File: config.mk
export PLATFORM = asap7
export DESIGN_NAME = glb_stream_loader_flat
export DESIGN_NICKNAME = d
export VERILOG_FILES = /design/src/rtl/glb_stream_if.sv /design/src/rtl/glb_stream_loader.sv /design/src/flat_wrapper.sv
export SDC_FILE = /design/constraint.sdc
export NUM_CORES = 1
export LEC_CHECK = 0
export BUFFER_PORTS_ARGS = -buffer_cell BUFx2_ASAP7_75t_R
export CAP_MARGIN = 20
export CELL_PAD_IN_SITES_DETAIL_PLACEMENT = 0
export CELL_PAD_IN_SITES_GLOBAL_PLACEMENT = 1
export CORE_ASPECT_RATIO = 1.2
export CORE_UTILIZATION = 45
export CORNER = BC
export CTS_BUF_LIST = BUFx4_ASAP7_75t_R BUFx8_ASAP7_75t_R BUFx16f_ASAP7_75t_R
export DETAILED_ROUTE_END_ITERATION = 10
export PLACE_DENSITY_LB_ADDON = 0.1
export SYNTH_ARGS = -nofsm -noshare
export SYNTH_HDL_FRONTEND = slang
export SYNTH_SLANG_ARGS = --single-unit
File: constraint.sdc
# times in ps, capacitances in fF
create_clock -name clk -period 647 [get_ports clk]
set_input_delay 0 -clock clk [delete_from_list [all_inputs] [get_ports clk]]
set_output_delay 0 -clock clk [all_outputs]
set_load 3 [all_outputs]
File: src/rtl/glb_stream_if.sv
// Stream-in / GLB-write bundle for the GLB stream loader.
// The loader consumes stream beats and drives GLB writes through the master modport.
interface glb_stream_if #(
  parameter int unsigned DATA_W = 8,
  parameter int unsigned ADDR_W = 14
);
  localparam int unsigned WORD_W = 4 * DATA_W;

  logic              in_valid;
  logic              in_ready;
  logic [WORD_W-1:0] in_data;
  logic              glb_we;
  logic [1:0]        glb_sel;
  logic [ADDR_W-1:0] glb_addr;
  logic [WORD_W-1:0] glb_wdata;

  modport master (
    input  in_valid, in_data,
    output in_ready, glb_we, glb_sel, glb_addr, glb_wdata
  );

  modport slave (
    output in_valid, in_data,
    input  in_ready, glb_we, glb_sel, glb_addr, glb_wdata
  );
endinterface

File: src/rtl/glb_stream_loader.sv
// Splits one packed per-layer stream (ifmap, weight, bias) into the three GLB regions
// and generates their word addresses, including a strided weight row pitch.
module glb_stream_loader #(
  parameter int unsigned DATA_W  = 8,
  parameter int unsigned MAX_IN  = 128,
  parameter int unsigned MAX_OUT = 128,
  parameter int unsigned LEN_W   = 8,
  parameter int unsigned ADDR_W  = 14
) (
  input  logic             clk,
  input  logic             rst,
  input  logic             start,
  input  logic [LEN_W-1:0] in_dim,
  input  logic [LEN_W-1:0] out_dim,
  input  logic [LEN_W-1:0] w_row_stride,
  glb_stream_if.master     bus,
  output logic             busy,
  output logic             done,
  output logic             err
);
  localparam int unsigned WORD_W = 4 * DATA_W;
  localparam int unsigned COL_W  = $clog2(MAX_IN / 4 + 1);
  localparam int unsigned ROW_W  = $clog2(MAX_OUT + 1);

  typedef enum logic [2:0] {S_IDLE, S_IFMAP, S_WEIGHT, S_BIAS, S_DONE} state_e;

  state_e            state_q, state_d;
  logic [COL_W-1:0]  in_words_q, in_words_d;
  logic [ROW_W-1:0]  out_dim_q, out_dim_d;
  logic [ADDR_W-1:0] stride_words_q, stride_words_d;
  logic [COL_W-1:0]  col_q, col_d;
  logic [ROW_W-1:0]  row_q, row_d;
  logic [ADDR_W-1:0] row_base_q, row_base_d;
  logic              in_ready_q, in_ready_d;
  logic              glb_we_q, glb_we_d;
  logic [1:0]        glb_sel_q, glb_sel_d;
  logic [ADDR_W-1:0] glb_addr_q, glb_addr_d;
  logic [WORD_W-1:0] glb_wdata_q, glb_wdata_d;
  logic              busy_q, busy_d;
  logic              done_q, done_d;
  logic              err_q, err_d;

  logic cfg_ok_c, fire_c, last_col_c, last_row_c;

  always_comb begin
    cfg_ok_c = (in_dim != '0) && (in_dim[1:0] == 2'b00) && (32'(in_dim) <= MAX_IN) &&
               (out_dim != '0) && (32'(out_dim) <= MAX_OUT) &&
               (w_row_stride[1:0] == 2'b00) && (w_row_stride >= in_dim);
    fire_c     = bus.in_valid & in_ready_q;
    last_col_c = (col_q == in_words_q - COL_W'(1));
    last_row_c = (row_q == out_dim_q - ROW_W'(1));
  end

  // Next-state, counters and registered outputs; the weight address advances by
  // adding the row pitch to a running row base instead of multiplying.
  always_comb begin
    state_d        = state_q;
    in_words_d     = in_words_q;
    out_dim_d      = out_dim_q;
    stride_words_d = stride_words_q;
    col_d          = col_q;
    row_d          = row_q;
    row_base_d     = row_base_q;
    glb_we_d       = 1'b0;
    glb_sel_d      = glb_sel_q;
    glb_addr_d     = glb_addr_q;
    glb_wdata_d    = glb_wdata_q;
    err_d          = 1'b0;
    done_d         = (state_q == S_DONE);

    if (start) begin
      if (state_q == S_IDLE && cfg_ok_c) begin
        in_words_d     = COL_W'(in_dim >> 2);
        out_dim_d      = ROW_W'(out_dim);
        stride_words_d = ADDR_W'(w_row_stride >> 2);
        col_d          = '0;
        row_d          = '0;
        row_base_d     = '0;
        state_d        = S_IFMAP;
      end else begin
        err_d = 1'b1;
      end
    end

    case (state_q)
      S_IDLE: ;
      S_IFMAP: if (fire_c) begin
        glb_we_d    = 1'b1;
        glb_sel_d   = 2'd0;
        glb_addr_d  = ADDR_W'(col_q);
        glb_wdata_d = bus.in_data;
        if (last_col_c) begin
          col_d   = '0;
          state_d = S_WEIGHT;
        end else begin
          col_d = col_q + COL_W'(1);
        end
      end
      S_WEIGHT: if (fire_c) begin
        glb_we_d    = 1'b1;
        glb_sel_d   = 2'd1;
        glb_addr_d  = row_base_q + ADDR_W'(col_q);
        glb_wdata_d = bus.in_data;
        if (last_col_c) begin
          col_d = '0;
          if (last_row_c) begin
            row_d      = '0;
            row_base_d = '0;
            state_d    = S_BIAS;
          end else begin
            row_d      = row_q + ROW_W'(1);
            row_base_d = row_base_q + stride_words_q;
          end
        end else begin
          col_d = col_q + COL_W'(1);
        end
      end
      S_BIAS: if (fire_c) begin
        glb_we_d    = 1'b1;
        glb_sel_d   = 2'd2;
        glb_addr_d  = ADDR_W'(row_q);
        glb_wdata_d = bus.in_data;
        if (last_row_c) begin
          row_d   = '0;
          state_d = S_DONE;
        end else begin
          row_d = row_q + ROW_W'(1);
        end
      end
      S_DONE:  state_d = S_IDLE;
      default: state_d = S_IDLE;
    endcase

    // Ready is a pure function of the upcoming state, so it never waits on in_valid.
    in_ready_d = (state_d == S_IFMAP) || (state_d == S_WEIGHT) || (state_d == S_BIAS);
    busy_d     = (state_d != S_IDLE);
  end

  always_ff @(posedge clk) begin
    if (rst) begin
      state_q        <= S_IDLE;
      in_words_q     <= '0;
      out_dim_q      <= '0;
      stride_words_q <= '0;
      col_q          <= '0;
      row_q          <= '0;
      row_base_q     <= '0;
      in_ready_q     <= 1'b0;
      glb_we_q       <= 1'b0;
      glb_sel_q      <= '0;
      glb_addr_q     <= '0;
      glb_wdata_q    <= '0;
      busy_q         <= 1'b0;
      done_q         <= 1'b0;
      err_q          <= 1'b0;
    end else begin
      state_q        <= state_d;
      in_words_q     <= in_words_d;
      out_dim_q      <= out_dim_d;
      stride_words_q <= stride_words_d;
      col_q          <= col_d;
      row_q          <= row_d;
      row_base_q     <= row_base_d;
      in_ready_q     <= in_ready_d;
      glb_we_q       <= glb_we_d;
      glb_sel_q      <= glb_sel_d;
      glb_addr_q     <= glb_addr_d;
      glb_wdata_q    <= glb_wdata_d;
      busy_q         <= busy_d;
      done_q         <= done_d;
      err_q          <= err_d;
    end
  end

  assign bus.in_ready  = in_ready_q;
  assign bus.glb_we    = glb_we_q;
  assign bus.glb_sel   = glb_sel_q;
  assign bus.glb_addr  = glb_addr_q;
  assign bus.glb_wdata = glb_wdata_q;
  assign busy          = busy_q;
  assign done          = done_q;
  assign err           = err_q;
endmodule

File: src/flat_wrapper.sv
// flat-port wrapper written by rule: the top's interface ports become plain ports
module glb_stream_loader_flat 
#(
  parameter int unsigned DATA_W  = 8,
  parameter int unsigned MAX_IN  = 128,
  parameter int unsigned MAX_OUT = 128,
  parameter int unsigned LEN_W   = 8,
  parameter int unsigned ADDR_W  = 14
)
  (clk, rst, start, in_dim, out_dim, w_row_stride, busy, done, err, bus_in_valid, bus_in_data, bus_in_ready, bus_glb_we, bus_glb_sel, bus_glb_addr, bus_glb_wdata);
  glb_stream_if #(.DATA_W(DATA_W), .ADDR_W(ADDR_W)) bus_i ();
  input  logic clk;
  input  logic rst;
  input  logic start;
  input  logic [LEN_W-1:0] in_dim;
  input  logic [LEN_W-1:0] out_dim;
  input  logic [LEN_W-1:0] w_row_stride;
  output logic busy;
  output logic done;
  output logic err;
  input wire logic [$bits(bus_i.in_valid)-1:0] bus_in_valid;
  input wire logic [$bits(bus_i.in_data)-1:0] bus_in_data;
  output wire logic [$bits(bus_i.in_ready)-1:0] bus_in_ready;
  output wire logic [$bits(bus_i.glb_we)-1:0] bus_glb_we;
  output wire logic [$bits(bus_i.glb_sel)-1:0] bus_glb_sel;
  output wire logic [$bits(bus_i.glb_addr)-1:0] bus_glb_addr;
  output wire logic [$bits(bus_i.glb_wdata)-1:0] bus_glb_wdata;
  assign bus_i.in_valid = bus_in_valid;
  assign bus_i.in_data = bus_in_data;
  assign bus_in_ready = bus_i.in_ready;
  assign bus_glb_we = bus_i.glb_we;
  assign bus_glb_sel = bus_i.glb_sel;
  assign bus_glb_addr = bus_i.glb_addr;
  assign bus_glb_wdata = bus_i.glb_wdata;
  glb_stream_loader #(.DATA_W(DATA_W), .MAX_IN(MAX_IN), .MAX_OUT(MAX_OUT), .LEN_W(LEN_W), .ADDR_W(ADDR_W)) u_core (.clk(clk), .rst(rst), .start(start), .in_dim(in_dim), .out_dim(out_dim), .w_row_stride(w_row_stride), .bus(bus_i), .busy(busy), .done(done), .err(err));
endmodule
File: asap7_excerpts/config.mk
# From asap7/config.mk (excerpt)
# The design's config.mk overrides what is set with ?=.
export DONT_USE_CELLS          = *x1p*_ASAP7* *xp*_ASAP7*
export DONT_USE_CELLS          += SDF* ICG*
export IO_PLACER_H             ?= M4
export IO_PLACER_V             ?= M5
export PLACE_DENSITY ?= 0.60
export MIN_ROUTING_LAYER       ?= M2
export MIN_CLK_ROUTING_LAYER   ?= M4
export MAX_ROUTING_LAYER       ?= M7
File: asap7_excerpts/tech.lef
# From asap7/lef/asap7_tech_1x_201209.lef (excerpt)
LAYER M2
  TYPE ROUTING ;
  DIRECTION HORIZONTAL ;
  WIDTH 0.018 ;
  PITCH 0.045 0.036 ;
END M2
LAYER M3
  TYPE ROUTING ;
  DIRECTION VERTICAL ;
  PITCH 0.036 ;
  WIDTH 0.018 ;
END M3
LAYER M4
  TYPE ROUTING ;
  DIRECTION HORIZONTAL ;
  PITCH 0.048 ;
  WIDTH 0.024 ;
END M4
LAYER M5
  TYPE ROUTING ;
  DIRECTION VERTICAL ;
  PITCH 0.048 ;
  WIDTH 0.024 ;
END M5
LAYER M6
  TYPE ROUTING ;
  DIRECTION HORIZONTAL ;
  PITCH 0.064 ;
  WIDTH 0.032 ;
END M6
LAYER M7
  TYPE ROUTING ;
  DIRECTION VERTICAL ;
  PITCH 0.064 ;
  WIDTH 0.032 ;
  TYPE ROUTING ;
  DIRECTION VERTICAL ;
END M7
# From asap7/lef/asap7sc7p5t_28_R_1x_220121a.lef (excerpt)
SITE asap7sc7p5t
  CLASS CORE ;
  SIZE 0.054 BY 0.270 ;
END asap7sc7p5t
File: asap7_excerpts/setRC.tcl
# From asap7/setRC.tcl (excerpt)
# Resistance in kohm and capacitance in fF, per um of wire. Final timing uses extracted values instead.
set_layer_rc -layer M2 -resistance 4.62311E-02 -capacitance 1.84542E-01
set_layer_rc -layer M3 -resistance 3.63251E-02 -capacitance 1.53955E-01
set_layer_rc -layer M4 -resistance 2.03083E-02 -capacitance 1.89434E-01
set_layer_rc -layer M5 -resistance 1.93005E-02 -capacitance 1.71593E-01
set_layer_rc -layer M6 -resistance 1.18619E-02 -capacitance 1.76146E-01
set_layer_rc -layer M7 -resistance 1.25311E-02 -capacitance 1.47030E-01
set_wire_rc -signal -resistance 3.23151E-02 -capacitance 1.73323E-01
set_wire_rc -clock -resistance 5.13971E-02 -capacitance 1.44549E-01
File: asap7_excerpts/cells.lib
/* Excerpt of the cell library that the flow read, with its values unchanged. It holds, for a
   selection of cell families, the type with the most total area after synthesis of run 1. It also
   covers part of the worst setup path after synthesis of run 1. Delay tables are given for some
   arcs of that path. Where several tables fit an arc's edges, the slowest sets its delay; tables
   that set no delay on this path are left out. All files have the units and conditions of the
   first. Everything else is left out. */
/* asap7/lib/NLDM/asap7sc7p5t_INVBUF_RVT_FF_nldm_220122.lib.gz */
library (asap7sc7p5t_INVBUF_RVT_FF_nldm_211120) {
  delay_model : table_lookup;
  capacitive_load_unit (1,ff);
  leakage_power_unit : "1pW";
  time_unit : "1ps";
  voltage_unit : "1V";
  input_threshold_pct_fall : 50;
  input_threshold_pct_rise : 50;
  nom_temperature : 0;
  nom_voltage : 0.77;
  output_threshold_pct_fall : 50;
  output_threshold_pct_rise : 50;
  slew_lower_threshold_pct_fall : 10;
  slew_lower_threshold_pct_rise : 10;
  slew_upper_threshold_pct_fall : 90;
  slew_upper_threshold_pct_rise : 90;
  operating_conditions (PVT_0P77V_0C) {
    process : 1;
    temperature : 0;
    voltage : 0.77;
  }
  cell (INVx1_ASAP7_75t_R) {
    area : 0.04374;
    leakage_power () {
      value : 32.6162;
    }
    pin (Y) {
      direction : output;
      function : "!A";
    }
    pin (A) {
      direction : input;
      capacitance : 0.683716;
    }
  }
}
/* asap7/lib/NLDM/asap7sc7p5t_OA_RVT_FF_nldm_211120.lib.gz */
library (asap7sc7p5t_OA_RVT_FF_nldm_211120) {
  cell (OA211x2_ASAP7_75t_R) {
    area : 0.11664;
    leakage_power () {
      value : 109.87;
    }
    pin (Y) {
      direction : output;
      function : "(A1 * B * C) + (A2 * B * C)";
    }
    pin (A1) {
      direction : input;
      capacitance : 0.541166;
    }
    pin (A2) {
      direction : input;
      capacitance : 0.570419;
    }
    pin (B) {
      direction : input;
      capacitance : 0.437017;
    }
    pin (C) {
      direction : input;
      capacitance : 0.447261;
    }
  }
}
/* asap7/lib/NLDM/asap7sc7p5t_SIMPLE_RVT_FF_nldm_211120.lib.gz */
library (asap7sc7p5t_SIMPLE_RVT_FF_nldm_250407) {
  lu_table_template (delay_template_7x7) {
    variable_1 : input_net_transition;
    variable_2 : total_output_net_capacitance;
  }
  cell (AND2x2_ASAP7_75t_R) {
    area : 0.08748;
    pin (Y) {
      direction : output;
      function : "(A * B)";
      timing () {
        related_pin : "B";
        timing_sense : positive_unate;
        timing_type : combinational;
        cell_rise (delay_template_7x7) {
          index_1 ("5, 10, 20, 40, 80, 160, 320");
          index_2 ("1.44, 2.88, 5.76, 11.52, 23.04, 46.08, 92.16");
          values ( \
            "14.5526, 17.064, 21.3821, 29.3052, 44.6323, 75.0805, 135.871", \
            "16.0074, 18.5079, 22.8394, 30.7643, 46.0984, 76.553, 137.348", \
            "18.674, 21.1732, 25.5252, 33.439, 48.7714, 79.2408, 140.036", \
            "22.2, 24.7497, 29.1523, 37.1895, 52.5519, 83.0027, 143.811", \
            "26.787, 29.3834, 33.8191, 41.8233, 57.2419, 87.7866, 148.593", \
            "32.2677, 35.0826, 39.6322, 47.6557, 62.9111, 93.4601, 154.605", \
            "38.3376, 41.5458, 46.4652, 54.6509, 69.957, 100.328, 161.188" \
          );
        }
      }
    }
    pin (A) {
      direction : input;
      capacitance : 0.565527;
    }
    pin (B) {
      direction : input;
      capacitance : 0.577011;
    }
  }
  cell (MAJx2_ASAP7_75t_R) {
    area : 0.13122;
    pin (Y) {
      direction : output;
      function : "(A * B) + (A * C) + (B * C)";
      timing () {
        related_pin : "C";
        timing_sense : positive_unate;
        timing_type : combinational;
        when : "(!A * B)";
        cell_fall (delay_template_7x7) {
          index_1 ("5, 10, 20, 40, 80, 160, 320");
          index_2 ("1.44, 2.88, 5.76, 11.52, 23.04, 46.08, 92.16");
          values ( \
            "19.4787, 22.0238, 26.22, 33.548, 47.25, 74.1126, 127.639", \
            "20.8327, 23.3755, 27.5774, 34.9111, 48.6112, 75.4806, 129.027", \
            "23.2751, 25.8125, 30.0167, 37.3536, 51.0621, 77.9285, 131.46", \
            "27.2151, 29.8201, 34.1, 41.498, 55.2253, 82.0925, 135.631", \
            "32.8908, 35.6421, 40.0452, 47.5941, 61.4261, 88.3516, 141.877", \
            "41.1653, 44.1324, 48.7748, 56.5461, 70.5465, 97.4658, 151.056", \
            "53.8078, 57.1327, 62.2559, 70.4565, 84.713, 111.675, 165.274" \
          );
        }
      }
    }
    pin (A) {
      direction : input;
      capacitance : 0.660089;
    }
    pin (B) {
      direction : input;
      capacitance : 1.2507;
    }
    pin (C) {
      direction : input;
      capacitance : 1.07706;
    }
  }
  cell (OR2x2_ASAP7_75t_R) {
    area : 0.08748;
    pin (Y) {
      direction : output;
      function : "(A) + (B)";
      timing () {
        related_pin : "B";
        timing_sense : positive_unate;
        timing_type : combinational;
        cell_fall (delay_template_7x7) {
          index_1 ("5, 10, 20, 40, 80, 160, 320");
          index_2 ("1.44, 2.88, 5.76, 11.52, 23.04, 46.08, 92.16");
          values ( \
            "16.225, 18.6723, 22.7741, 29.9902, 43.6245, 70.4818, 124.008", \
            "17.7157, 20.1673, 24.2669, 31.485, 45.1278, 71.9987, 125.53", \
            "20.7449, 23.1828, 27.2918, 34.5244, 48.1613, 75.0262, 128.562", \
            "25.3558, 27.8826, 32.067, 39.4018, 53.0628, 79.912, 133.431", \
            "31.7211, 34.3749, 38.662, 46.0449, 59.873, 86.7579, 140.292", \
            "40.5492, 43.4688, 47.965, 55.4839, 69.2089, 96.2105, 149.902", \
            "53.1257, 56.3535, 61.3534, 69.1992, 83.0302, 109.82, 163.451" \
          );
        }
      }
    }
    pin (A) {
      direction : input;
      capacitance : 0.574119;
    }
    pin (B) {
      direction : input;
      capacitance : 0.572042;
    }
  }
}
/* asap7/lib/NLDM/asap7sc7p5t_SEQ_RVT_FF_nldm_220123.lib */
library (asap7sc7p5t_SEQ_RVT_FF_nldm_220123) {
  cell (DFFHQNx1_ASAP7_75t_R) {
    area : 0.2916;
    leakage_power () {
      value : 150.698;
    }
    pin (QN) {
      direction : output;
      function : "IQN";
    }
    pin (CLK) {
      direction : input;
      capacitance : 0.52201;
    }
    pin (D) {
      direction : input;
      capacitance : 0.62135;
    }
    ff (IQN,IQNN) {
      clocked_on : "CLK";
      next_state : "!D";
    }
  }
}
======== After elaboration in Yosys (flattened, before gate mapping) ========
Cells that the tools add are included.
cells by class
  reduce and logical (&&, ||, !) cells .... 23
  magnitude comparators ................... 3
  add/sub/neg operators ................... 6
  divide/modulo/power cells ............... 0
  shifts and indexed selects .............. 0
  mux-type cells .......................... 38
  equality and inequality tests ........... 12
  multiply operators ...................... 0
  bitwise logic cells ..................... 3
operators by type and width
  cell                                                                      count
  14-bit two-way mux                                                        9
  8-bit two-way mux                                                         6
  14-bit case mux with 3 select lines                                       1
  6-bit two-way mux                                                         5
  14-bit by 6-bit adder with 14-bit output                                  2
  3-bit two-way mux                                                         9
  8-bit <= comparator (second input constant)                               2
  8-bit case mux with 2 select lines                                        1
  8-bit nonzero test                                                        2
  3-bit by 2-bit == test with 1-bit output (second input constant)          4
  3-bit case mux with 4 select lines                                        1
  8-bit by 1-bit adder with 8-bit output (second input constant)            1
  8-bit == test                                                             1
  8-bit >= comparator                                                       1
  8-bit by 1-bit subtractor with 8-bit output (second input constant)       1
  1-bit logical AND                                                         7
  6-bit by 1-bit adder with 6-bit output (second input constant)            1
  3-bit by 1-bit == test with 1-bit output (second input constant)          2
  6-bit == test                                                             1
  2-bit two-way mux                                                         3
  2-bit by 1-bit inequality test with 1-bit output (second input constant)  3
  2-bit case mux with 3 select lines                                        1
  3-bit nonzero test                                                        2
  2-bit OR reduction                                                        3
  11 further kinds                                                          16
storage, ports and cells
  logic and storage cells ................. 100
  flip-flop bits (word level) ............. 104
  output and inout port bits .............. 53
  bits in latches ......................... 0
  input port bits ......................... 60
  RAM bits ................................ 0
  memories kept ........................... 0
  ROM bits ................................ 0

======== Logic depth before layout (Yosys ltp) ========
Gate-level depths: netlist of run 1.
  depth after elaboration ................. 17
  mapped depth ............................ 17
  depth with buffers taken out ............ 16

======== Worst setup path after synthesis of run 1 ========
OpenSTA, ideal clock, no wires.
  kind .................................... reg-to-reg
  from .................................... register u_core.col_q[1]
  to ...................................... register u_core.glb_addr_q[13] (netlist: u_core.bus.glb_addr[13])
  setup time .............................. 15.0 ps
  data arrival time ....................... 344.3 ps
  period minus slack after synthesis ...... 359.3 ps
  stages on the path, launching flop included .. 17
  path slack .............................. 287.7 ps
  path buffers ............................ 0
  data required time ...................... 632.0 ps
  cell sequence ........................... DFFHQNx1 -> INVx1 -> FAx1 -> MAJx2 -> MAJx2 -> INVx1 -> FAx1 -> INVx1 -> FAx1 -> OR3x1 -> OR2x2 -> OR3x1 -> OR2x2 -> NOR2x1 -> XNOR2x2 -> OAI22x1 -> AND2x2
between the ends
  word-level cells in the longest chain between the ends .. 3
RTL lines
  what                                      line                      text
  start, declared                           glb_stream_loader.sv:31   logic [COL_W-1:0] col_q, col_d;
  start signal, assigned                    glb_stream_loader.sv:161  col_q <= col_d;
  14-bit by 6-bit adder with 14-bit output  glb_stream_loader.sv:102  glb_addr_d = row_base_q + ADDR_W'(col_q);
  14-bit two-way mux                        glb_stream_loader.sv:99   S_WEIGHT: if (fire_c) begin
  14-bit case mux with 3 select lines       glb_stream_loader.sv:85   case (state_q)
  end signal, assigned                      glb_stream_loader.sv:167  glb_addr_q <= glb_addr_d;
  end, declared                             glb_stream_loader.sv:37   logic [ADDR_W-1:0] glb_addr_q, glb_addr_d;
No other way between the ends. The select of a mux whose other input is x is not followed.
A chain may end at the register's enable or synchronous reset.

======== Worst setup path after layout of run 1 ========
Ends and elaborated chain as after synthesis.

======== The excerpt's cells in the synthesized netlist of run 1 ========
instances and area
  cell                           count  area of all instances (um^2)
  DFFHQNx1                       104    30.326
  OA211x2                        70     8.165
  INVx1                          110    4.811
  OR2x2                          48     4.199
  AND2x2                         17     1.487
  MAJx2                          7      0.919
  types not in the excerpt (30)  326    35.079
  all cells                      682    84.987

======== Worst setup path after synthesis of run 1, arc by arc ========
OpenSTA, ideal clock, no wires.
start of the path
  kind .................................... reg-to-reg
  launch clock arrival .................... 0.0 ps
arcs
  cell      arc        edge in and out  input slew (ps)  fanout  load capacitance (fF)  cell delay (ps)  output arrival (ps)
  DFFHQNx1  CLK to QN  rise to fall     0.0              6       4.08                   43.7             43.7
  INVx1     A to Y     fall to rise     30.4             3       3.47                   20.6             64.3
  FAx1      B to CON   rise to fall     27.2             2       1.76                   22.8             87.1
  MAJx2     C to Y     fall to fall     29.3             1       1.08                   24.5             111.6
  MAJx2     C to Y     fall to fall     8.6              1       0.68                   19.1             130.7
  INVx1     A to Y     fall to rise     7.0              1       1.65                   8.3              139.0
  FAx1      CI to CON  rise to fall     11.9             1       0.68                   12.8             151.8
  INVx1     A to Y     fall to rise     24.5             1       1.65                   13.1             165.0
  FAx1      CI to CON  rise to fall     16.1             3       2.21                   20.5             185.5
  OR3x1     C to Y     fall to fall     32.0             3       2.34                   29.2             214.7
  OR2x2     B to Y     fall to fall     16.9             4       3.11                   22.6             237.2
  OR3x1     C to Y     fall to fall     12.6             3       2.25                   26.0             263.3
  OR2x2     B to Y     fall to fall     16.5             3       2.49                   21.4             284.7
  NOR2x1    B to Y     fall to rise     11.2             1       1.01                   8.4              293.2
  XNOR2x2   B to Y     rise to fall     12.2             1       1.23                   25.8             319.0
  OAI22x1   B2 to Y    fall to rise     8.1              1       0.58                   9.6              328.6
  AND2x2    B to Y     rise to rise     14.1             1       0.62                   15.7             344.3
end of the path
  data arrival time ....................... 344.3 ps
  data required time ...................... 632.0 ps
  path slack .............................. 287.7 ps

==> results of run 1 <==
==> through the flow <==
step / total power (W) / hold WS (ps)
finish: 0.000430 / 4.93
global route: 0.000441 / 2.56
detailed placement: 0.000279 / 13.9
CTS: 0.000432 / 2.71
global placement: 0.000279 / 13.8
floorplan: 0.000269 / -0.538
==> path summary, 6_finish.rpt <==
kind         slack [ps]  cells after the start                 endpoint                    from
max reg2reg         268                     16  u_core.bus.glb_addr[13]         u_core.col_q[1]
min                   5                      3          u_core.col_q[4]                     rst
min reg2reg          41                      1   u_core.bus.glb_addr[7]  u_core.bus.glb_addr[7]
max                 268                     16  u_core.bus.glb_addr[13]         u_core.col_q[1]
==> state kept, by name, summed over array words and instances (netlist names) <==
register / count
u_core.done: 1
u_core.row_q: 8
u_core.busy: 1
u_core.bus.in_ready: 1
u_core.row_base_q: 14
u_core.bus.glb_addr: 14
u_core.bus.glb_wdata: 32
u_core.stride_words_q: 6
u_core.bus.glb_sel: 2
u_core.bus.glb_we: 1
u_core.state_q: 3
u_core.in_words_q: 6
u_core.err: 1
u_core.col_q: 6
u_core.out_dim_q: 8
==> power by group through the flow <==
stage          combinational (W)  clock (W)  sequential, W
2_1_floorplan          0.0000166          0       0.000252
3_3_place_gp           0.0000256          0       0.000253
3_5_place_dp           0.0000259          0       0.000253
4_1_cts                0.0000405   0.000149       0.000243
5_1_grt                0.0000424   0.000155       0.000243
6_report               0.0000407   0.000146       0.000243
==> cells in the mapped netlist (all sizes together), types with 3 or more instances <==
library cell / instances
AND2: 17
AND3: 20
AND4: 7
AO21: 19
AO22: 3
AO32: 4
AOI21: 12
AOI211: 10
BUF: 42
DFFHQN: 104
FA: 6
INV: 110
MAJ: 7
NAND2: 35
NAND3: 4
NOR2: 18
NOR3: 7
OA21: 27
OA211: 70
OAI21: 19
OAI22: 3
OR2: 48
OR3: 44
OR4: 14
XNOR2: 19
XOR2: 8
==> worst min-delay path, cell delays in order <==
cell and delay [ps]:
BUFx2 10, BUFx2 41, AOI21x1 12
==> logic make-up (layout without fill, tap and decap cells) <==
logic type                 Yosys count  after routing  synth area share [%]
AOI/OAI and AO/OA                  171            171                  23.5
xor gates and xnor gates            27             27                  5.11
adders and majority gates           13             13                  2.52
buffers and inverters              152            371                  9.71
DFF                                104            104                  35.7
and+or+nand+nor                    215            215                  23.5
==> metal layers <==
layer	global-route usage, %	wire [um]	up-vias	share of wire, %
M3	20.9	997	274	54
M6	0	0	0	0
M4	1.38	94	95	5.1
M5	3.19	83	0	4.5
M7	0	0	-	0
M2	18.7	669	3562	36
M1	-	-	2711	-
==> area by class of cell <==
class	instances	area, sq um
sequential	104	30.3
inverter	110	4.81
fill	990	79.9
clock buffer	11	1.27
tap	110	3.21
multi-input combinational	426	46.4
clock inverter	5	0.991
timing repair buffer	245	18.3
==> metrics.cfg, run 1 <==
[synth]
ys_seq_area_share_pct = 35.7
async_reset_ff_share_pct = 0
syn_avg_cell_area_sq_um = 0.125
synth_warnings = 1
syn_inst = 682
yosysTopAreaCell = DFFHQNx1
synth.net_count = 748
yosys-top-cells-area = DFFHQNx1, OA211x2, INVx1
synth-main-ff-cell = DFFHQNx1
synth_top_area_share_pct = 35.7
syn_area_sq_um = 85.0
ys_types = 36
synth-seq-cells = 104

[cells_and_area]
layout.nets = 962
area_growth_pct = 23.9
final_cell_mix = BUFx2, INVx1, DFFHQNx1, OA211x2, OR2x2
layout.cells.non_filler = 1011
layout_commonest_cell = BUFx2
utilization_pct = 56.9
drive_above_1_share_pct = 50.8
stdcell_area_sq_um = 105
diodes = 0

[timing]
slew_headroom_pct = 28.6
finalCriticalPeriod_ps = 379
finalSetupViolations = 0
clock_skew_ps = 4.11
fin_ws_ps = 268
final.setup.tns_ps = 0
fmax_mhz = 2640
hold_viol_final = 0
rsz0062_at_grt = false
slew_violations = 0
period_share_pct = 58.5
tightest_slew_ps = 229

[detailed_routing]
wire_per_inst_um = 1.82
drtAntennaViolNets = 0
drcViolationCount = 0
vias_per_cell = 6.57
postRouteWirelength_um = 1840
num_vias = 6642
dr.first_iter.drc_count = 132
first_pass_iters = 4

[die]
rows = 55
initial_core_util_pct = 45.9
boundaryPins = 113
die_w_um = 14.5
fp.dieH_um = 17.1
coreArea_sq_um = 185
die-area_sq_um = 248

[pwr]
p_switching_w = 0.000110
p_per_area_nw_per_um2 = 4090
p_leak_nw = 70.4
power_frac_clock_pct = 34.0
ir_worst_vdd_mv = 1.36
p_int_w = 0.000321
seqPwrFrac_pct = 56.5
p_comb_share_pct = 9.5
sw_frac_of_total_pct = 25.5

[global_routing]
grt_usage_pct = 9.18
grt_pass1_vias = 6661
grt_first_pass_wirelength_um = 2960
grt_max_degree = 45
grt.overflow.total = 0

[worst_setup_path]
end_kind = register
critPathKind = register to register
crit_required_ps = 690
critPathTopFamily = simple AND/OR/NAND/NOR gates
cpMaxStageDelayCell = DFFHQNx1
cp.buffers_inverters = 3
worst_setup_path_start_kind = register
arrival_ps = 421
crit_chain = INVx1, FAx1, MAJx2, MAJx2, INVx1, FAx1, INVx1, FAx1, OR3x1, OR2x2, OR3x1, OR2x2, NOR2x1, XNOR2x2, OAI22x1, AND2x2
max_stage_delay_ps = 52
critPathMaxFanout = 6

[clock_tree]
clk_latency_ps = 51
clk_pin_slew_worst_paths_ps = 24
cts_resized = 0
cts.path.max_buffers = 2
hold_buffers = 130
cts_tree = built
htreeDepth = 3
root_buffer = BUFx4
numCtsBuffers = 9
cts_setup_buffers = 0
cts.sinks = 104

[place]
port_buffers = 112
dp_hpwl_um = 1320
dp_slack_ps = 268
place_congestion = 0.575
dpl-instance-area_sq_um = 93.6
place_inst = 865

[status]
status = complete, no violations

[worst_hold_path]
worstHoldPathType = input pin to register

[job]
maxCapViolCount = 0

No activity file was read; power rests on OpenSTA's default activity.
==> run 2: changes to the inputs <==
- CORE_UTILIZATION: 45 -> 40
- clock period: 647 -> 345 ps (I/O delays scaled with it)
==> run 2 against run 1 <==
Global-route usage is 0.89 points lower. Setup slack worse by 260 ps. Combinational power is 88% higher. Critical endpoint unchanged. Largest cell class unchanged. Largest power group unchanged. Highest routed layer is now M7.
==> metrics.cfg, run 2 (same netlist as run 1, synthesis figures left out) <==
[status]
status = complete, no violations  ; unchanged

[clock_tree]
numCtsBuffers = 9  ; unchanged
root_buffer = BUFx4  ; unchanged
clk_pin_slew_worst_paths_ps = 27  ; was 24 ps
cts.sinks = 104  ; unchanged
cts.path.max_buffers = 2  ; unchanged
cts_tree = built  ; unchanged
htreeDepth = 3  ; unchanged
clk_latency_ps = 52  ; was 51 ps

[place]
dp_hpwl_um = 1370  ; was 1320 um
dp_slack_ps = 2.03  ; was 268 ps
place_congestion = 0.541  ; was 0.575
port_buffers = 112  ; unchanged
place_inst = 888  ; was 865

[timing]
period_share_pct = 96.6  ; was 58.5%
fmax_mhz = 3000  ; was 2640 MHz
slew_headroom_pct = 56.4  ; was 28.6%
hold_slack_ps = 3.35  ; was 4.93 ps
final.setup.tns_ps = 0  ; unchanged
rsz0062_at_grt = true  ; was false
clock_skew_ps = 4.06  ; was 4.11 ps
fin_ws_ps = 11.6  ; was 268 ps
tightest_slew_ps = 140  ; was 229 ps
slew_violations = 0  ; unchanged
finalCriticalPeriod_ps = 333  ; was 379 ps
finalSetupViolations = 0  ; unchanged
hold_viol_final = 0  ; unchanged

[die]
rows = 58  ; was 55
die_w_um = 15.3  ; was 14.5 um
initial_core_util_pct = 41.0  ; was 45.9%
boundaryPins = 113  ; unchanged
die-area_sq_um = 275  ; was 248 sq um
coreArea_sq_um = 207  ; was 185 sq um
fp.dieH_um = 18.0  ; was 17.1 um

[worst_setup_path]
cpMaxStageDelayCell = DFFHQNx1  ; unchanged
crit_top_cell = FAx1
critPathTopFamily = simple AND/OR/NAND/NOR gates  ; unchanged
worst_setup_path_start_kind = register  ; unchanged
cp.buffers_inverters = 2  ; was 3
max_stage_delay_ps = 47  ; was 52 ps
crit_chain = NOR2x2, FAx1, MAJx2, MAJx2, INVx2, FAx1, INVx1, FAx1, OR3x1, OR2x2, OR3x1, OR2x2, NOR2x1, XNOR2x2, OAI22x1, AND2x2  ; was INVx1, FAx1, MAJx2, MAJx2, INVx1, FAx1, INVx1, FAx1, OR3x1, OR2x2, OR3x1, OR2x2, NOR2x1, XNOR2x2, OAI22x1, AND2x2
arrival_ps = 376  ; was 421 ps
critPathMaxFanout = 3  ; was 6
end_kind = register  ; unchanged
r2r_start = u_core.col_q[0]  ; was u_core.col_q[1]
critPathKind = register to register  ; unchanged
startpoint = u_core.col_q[0]  ; was u_core.col_q[1]
crit_required_ps = 388  ; was 690 ps

[detailed_routing]
drcViolationCount = 0  ; unchanged
vias_per_cell = 6.39  ; was 6.57
first_pass_iters = 4  ; unchanged
postRouteWirelength_um = 1850  ; was 1840 um
drtAntennaViolNets = 0  ; unchanged
num_vias = 6613  ; was 6642
dr.first_iter.drc_count = 98  ; was 132
wire_per_inst_um = 1.79  ; was 1.82 um

[global_routing]
grt_pass1_vias = 6495  ; was 6661
grt_first_pass_wirelength_um = 2980  ; was 2960 um
grt_max_degree = 47  ; was 45
grt_usage_pct = 8.29  ; was 9.18%
grt.overflow.total = 0  ; unchanged

[cells_and_area]
area_growth_pct = 25.0  ; was 23.9%
largest_reg_flops = 32  ; unchanged
layout.cells.non_filler = 1035  ; was 1011
layout_commonest_cell = BUFx2  ; unchanged
utilization_pct = 51.3  ; was 56.9%
diodes = 0  ; unchanged
final_cell_mix = BUFx2, INVx1, DFFHQNx1, OA211x2, OR2x2  ; unchanged
layout.nets = 980  ; was 962
drive_above_1_share_pct = 52.2  ; was 50.8%

[worst_hold_path]
min_from = rst  ; unchanged
worstHoldPathType = input pin to register  ; unchanged

[pwr]
ir_worst_vdd_mv = 2.51  ; was 1.36 mV
p_per_area_nw_per_um2 = 7450  ; was 4090 nW/um^2
p_leak_nw = 71.9  ; was 70.4 nW

[job]
maxCapViolCount = 0  ; unchanged

run 2: cell count changes in the layout (fill, tap and decap cells not counted), sizes merged:
| cell | before | now |
|---|---|---|
| BUF | 256 | 272 |
| CKINVDC | 2 | 0 |
| INV | 113 | 117 |
run 2: final cells by class:
| cell class | count | area (sq um) |
|---|---|---|
| Clock buffer | 9 | 0.919 |
| Clock inverter | 7 | 0.773 |
| Fill cell | 1122 | 101 |
| Inverter | 110 | 4.84 |
| Multi-Input combinational cell | 426 | 46.5 |
| Sequential cell | 104 | 30.3 |
| Tap cell | 116 | 3.38 |
| Timing Repair Buffer | 263 | 19.5 |
run 2: metrics by stage:
step	instance area, sq um	power, W
after floorplan	85.1	0.000504
after detailed placement	94.9	0.000524
after global routing	106	0.000814
after CTS	106	0.000798
after global placement	94.9	0.000523
final	106	0.000792
run 2: repair_timing:
action                                  CTS  global route
resized for setup                         0             0
endpoints found under the setup margin    0             1
hold endpoints to repair                 81             0
setup buffers                             0             1
hold buffers                            130             0
run 2: worst register-to-register path, delay by kind of cell, from the launching register on:
| family | cells | stage delay [ps] |
|---|---|---|
| AO/OA/AOI/OAI | 1 | 10 |
| XOR/XNOR | 1 | 26 |
| adder cells (fa/ha/maj) | 5 | 95 |
| buffers and inverters | 2 | 20 |
| flip-flops | 1 | 47 |
| AND/OR/NAND/NOR | 7 | 128 |
run 2: path summary, 6_finish.rpt:
kind | to | slack (ps) | depth (start not counted)
max reg2reg | u_core.bus.glb_addr[13] | 12 | 16
min | u_core.bus.glb_addr[4] | 3 | 4
max | u_core.bus.glb_addr[13] | 12 | 16
min reg2reg | u_core.bus.glb_addr[7] | 41 | 1
run 2: power breakdown:
group           total, W  internal [W]  switching [W]
Sequential      0.000456      0.000453     0.00000271
Combinational  0.0000766     0.0000452      0.0000314
Clock           0.000259     0.0000819       0.000177
Total           0.000792      0.000580       0.000211
run 2: routing by layer:
layer	vias to the layer above	global-route usage, %	routed length, um
M3	256	17.7	947
M7	-	0	1
M4	108	1.45	95
M1	2747	-	-
M6	2	0	0
M5	2	3.17	89
M2	3498	17.9	716
==> run 3: changes to the inputs <==
- CTS_BUF_LIST: BUFx4_ASAP7_75t_R BUFx8_ASAP7_75t_R BUFx16f_ASAP7_75t_R -> BUFx16f_ASAP7_75t_R
==> run 3 against run 2 <==
Register-to-register slack about the same. Clock power is 78% higher. Sequential power grew 1%. Critical path depth unchanged. Via count decreased by 2.7%. Flip-flop and latch count did not move. First-iteration DRC count grew 2.0%. Hold slack barely moved. Count of clock-buffer cells in the layout unchanged. Cell count decreased by 5.3%.
==> metrics.cfg, run 3 (same netlist as run 1, synthesis figures left out) <==
[clock_tree]
clk_latency_ps = 39  ; was 52 ps
cts.sinks = 104  ; unchanged
clk_pin_slew_worst_paths_ps = 12  ; was 27 ps
cts_tree = built  ; unchanged
cts.path.max_buffers = 2  ; unchanged
htreeDepth = 3  ; unchanged
cts_resized = 0  ; unchanged
numCtsBuffers = 9  ; unchanged
root_buffer = BUFx16f  ; was BUFx4

[worst_setup_path]
cpMaxStageDelayCell = DFFHQNx1  ; unchanged
crit_required_ps = 376  ; was 388 ps
crit_top_cell = FAx1  ; unchanged
r2r_start = u_core.row_base_q[0]  ; was u_core.col_q[0]
reg2regPathDepth = 16  ; unchanged
critPathKind = register to register  ; unchanged
max_stage_delay_ps = 44  ; was 47 ps
critPathTopFamily = simple AND/OR/NAND/NOR gates  ; unchanged
worstSetupPathDepth = 16  ; unchanged
rr_endpoint = u_core.bus.glb_addr[13]  ; unchanged
crit_end = u_core.bus.glb_addr[13]  ; unchanged
r2r_slack_ps = 13  ; was 12 ps
end_kind = register  ; unchanged
cp.buffers_inverters = 2  ; unchanged
startpoint = u_core.row_base_q[0]  ; was u_core.col_q[0]
arrival_ps = 364  ; was 376 ps
critPathMaxFanout = 3  ; unchanged
worst_setup_path_start_kind = register  ; unchanged
crit_chain = NOR2x2, FAx1, MAJx2, MAJx2, INVx2, FAx1, INVx1, FAx1, OR3x1, OR2x2, OR3x1, OR2x2, NOR2x1, XNOR2x2, OAI22x1, AND2x2  ; unchanged

[cells_and_area]
final_cell_mix = BUFx2, INVx1, DFFHQNx1, OA211x2, OR2x2  ; unchanged
utilization_pct = 50.3  ; was 51.3%
diodes = 0  ; unchanged
drive_above_1_share_pct = 49.2  ; was 52.2%
fill_cells = 1096  ; was 1122
area_growth_pct = 22.6  ; was 25.0%
layout_commonest_cell = BUFx2  ; unchanged
largest_reg_flops = 32  ; unchanged
layout.nets = 925  ; was 980

[pwr]
sw_frac_of_total_pct = 24.2  ; was 26.7%
ir_worst_vdd_mv = 3.49  ; was 2.51 mV
p_int_w = 0.000750  ; was 0.000580 W
seqPwrFrac_pct = 46.5  ; was 57.6%
p_leak_nw = 71.3  ; was 71.9 nW
p_per_area_nw_per_um2 = 9500  ; was 7450 nW/um^2
power_frac_clock_pct = 46.6  ; was 32.7%
p_switching_w = 0.000239  ; was 0.000211 W
p_comb_share_pct = 6.8  ; was 9.7%

[place]
dp_hpwl_um = 1370  ; unchanged
place_congestion = 0.541  ; unchanged
port_buffers = 112  ; unchanged

[detailed_routing]
dr.first_iter.drc_count = 100  ; was 98
wirelength_m2_um = 708  ; was 716 um
dr_wl_m4_um = 99  ; was 95 um
drtAntennaViolNets = 0  ; unchanged
drcViolationCount = 0  ; unchanged
vias_per_cell = 6.57  ; was 6.39
dr_wl_m3_um = 936  ; was 947 um
first_pass_iters = 4  ; unchanged
postRouteWirelength_um = 1830  ; was 1850 um
wire_per_inst_um = 1.87  ; was 1.79 um
num_vias = 6434  ; was 6613

[die]
fp.dieH_um = 18.0  ; unchanged
die_w_um = 15.3  ; unchanged
boundaryPins = 113  ; unchanged
die-area_sq_um = 275  ; unchanged
coreArea_sq_um = 207  ; unchanged
initial_core_util_pct = 41.0  ; unchanged
rows = 58  ; unchanged

[worst_hold_path]
worstHoldPathType = input pin to register  ; unchanged
min_from = rst  ; unchanged

[timing]
period_share_pct = 96.3  ; was 96.6%
slew_headroom_pct = 55.7  ; was 56.4%
finalSetupViolations = 0  ; unchanged
finalCriticalPeriod_ps = 332  ; was 333 ps
slew_violations = 0  ; unchanged
rsz0062_at_grt = false  ; was true
final.setup.tns_ps = 0  ; unchanged
tightest_slew_ps = 142  ; was 140 ps
fmax_mhz = 3010  ; was 3000 MHz
clock_skew_ps = 3.92  ; was 4.06 ps
hold_viol_final = 0  ; unchanged

[global_routing]
grt_max_degree = 47  ; unchanged
grt_usage_pct = 8.21  ; was 8.29%
grt_pass1_vias = 6275  ; was 6495
grt.overflow.total = 0  ; unchanged
grt_first_pass_wirelength_um = 2920  ; was 2980 um

[status]
status = complete, no violations  ; unchanged

[job]
maxCapViolCount = 0  ; unchanged

[run 3: cell types whose count changed in the layout (fill, tap and decap cells not counted)]
cell,delta
BUFx16f,+9
BUFx4,-9
BUFx2,-55
[run 3: power groups by stage]
stage	registers, W	clock network, W	logic (W)
final	0.000461	0.000462	0.0000676
after global routing	0.000460	0.000481	0.0000705
after CTS	0.000461	0.000467	0.0000678
after detailed placement	0.000475	0	0.0000491
after global placement	0.000475	0	0.0000485
after floorplan	0.000473	0	0.0000311
[run 3: timing repair]
item | 4_1_cts | 5_1_grt
hold endpoints to repair | 53 | 0
setup buffers | 0 | 1
hold buffers | 75 | 0
setup endpoints to repair | 0 | 1
[run 3: how the worst min path moves through the flow]
| stage | to | slack [ps] | cells after the start |
|---|---|---|---|
| 3_3_place_gp | u_core.err | 14 | 2 |
| 6_report | u_core.bus.glb_addr[4] | 3 | 3 |
| 2_1_floorplan | u_core.err | -0.5 | 1 |
| 4_1_cts | u_core.col_q[4] | 3 | 3 |
| 3_5_place_dp | u_core.err | 14 | 2 |
| 5_1_grt | u_core.col_q[4] | 5 | 3 |
[run 3: through the flow]
step | setup WS (ps) | total power [W] | hold slack (ps) | instance area [sq um] | cells
2_1_floorplan | -7.94 | 0.000504 | -0.538 | 85.1 | 682
3_3_place_gp | 2.46 | 0.000523 | 13.9 | 94.9 | 888
3_5_place_dp | 2.03 | 0.000524 | 14.1 | 94.9 | 888
4_1_cts | 4.64 | 0.000996 | 3.08 | 104 | 979
5_1_grt | 1.70 | 0.00101 | 4.80 | 104 | 980
6_report | 12.6 | 0.000990 | 3.34 | 104 | 980
[run 3: area by class of cell]
type	instances	area, sq um	area share, %
clock buffer	9	2.89	2.77
clock inverter	7	0.773	0.742
inverter	110	4.84	4.65
multi-input combinational	426	46.5	44.6
sequential	104	30.3	29.1
tap	116	3.38	3.25
timing repair buffer	208	15.5	14.9
[run 3: layer usage]
metal	global-route usage (%)	up-vias	part of all wire, %
M1	-	2637	-
M2	17.7	3433	39
M3	17.3	265	51
M4	1.80	99	5.4
M5	3.14	0	4.8
M6	0	0	0
M7	0	-	0
[run 3: worst min-delay path, stage by stage]
cell and delay (ps):
BUFx2 11, BUFx3 30, AOI211x1 13
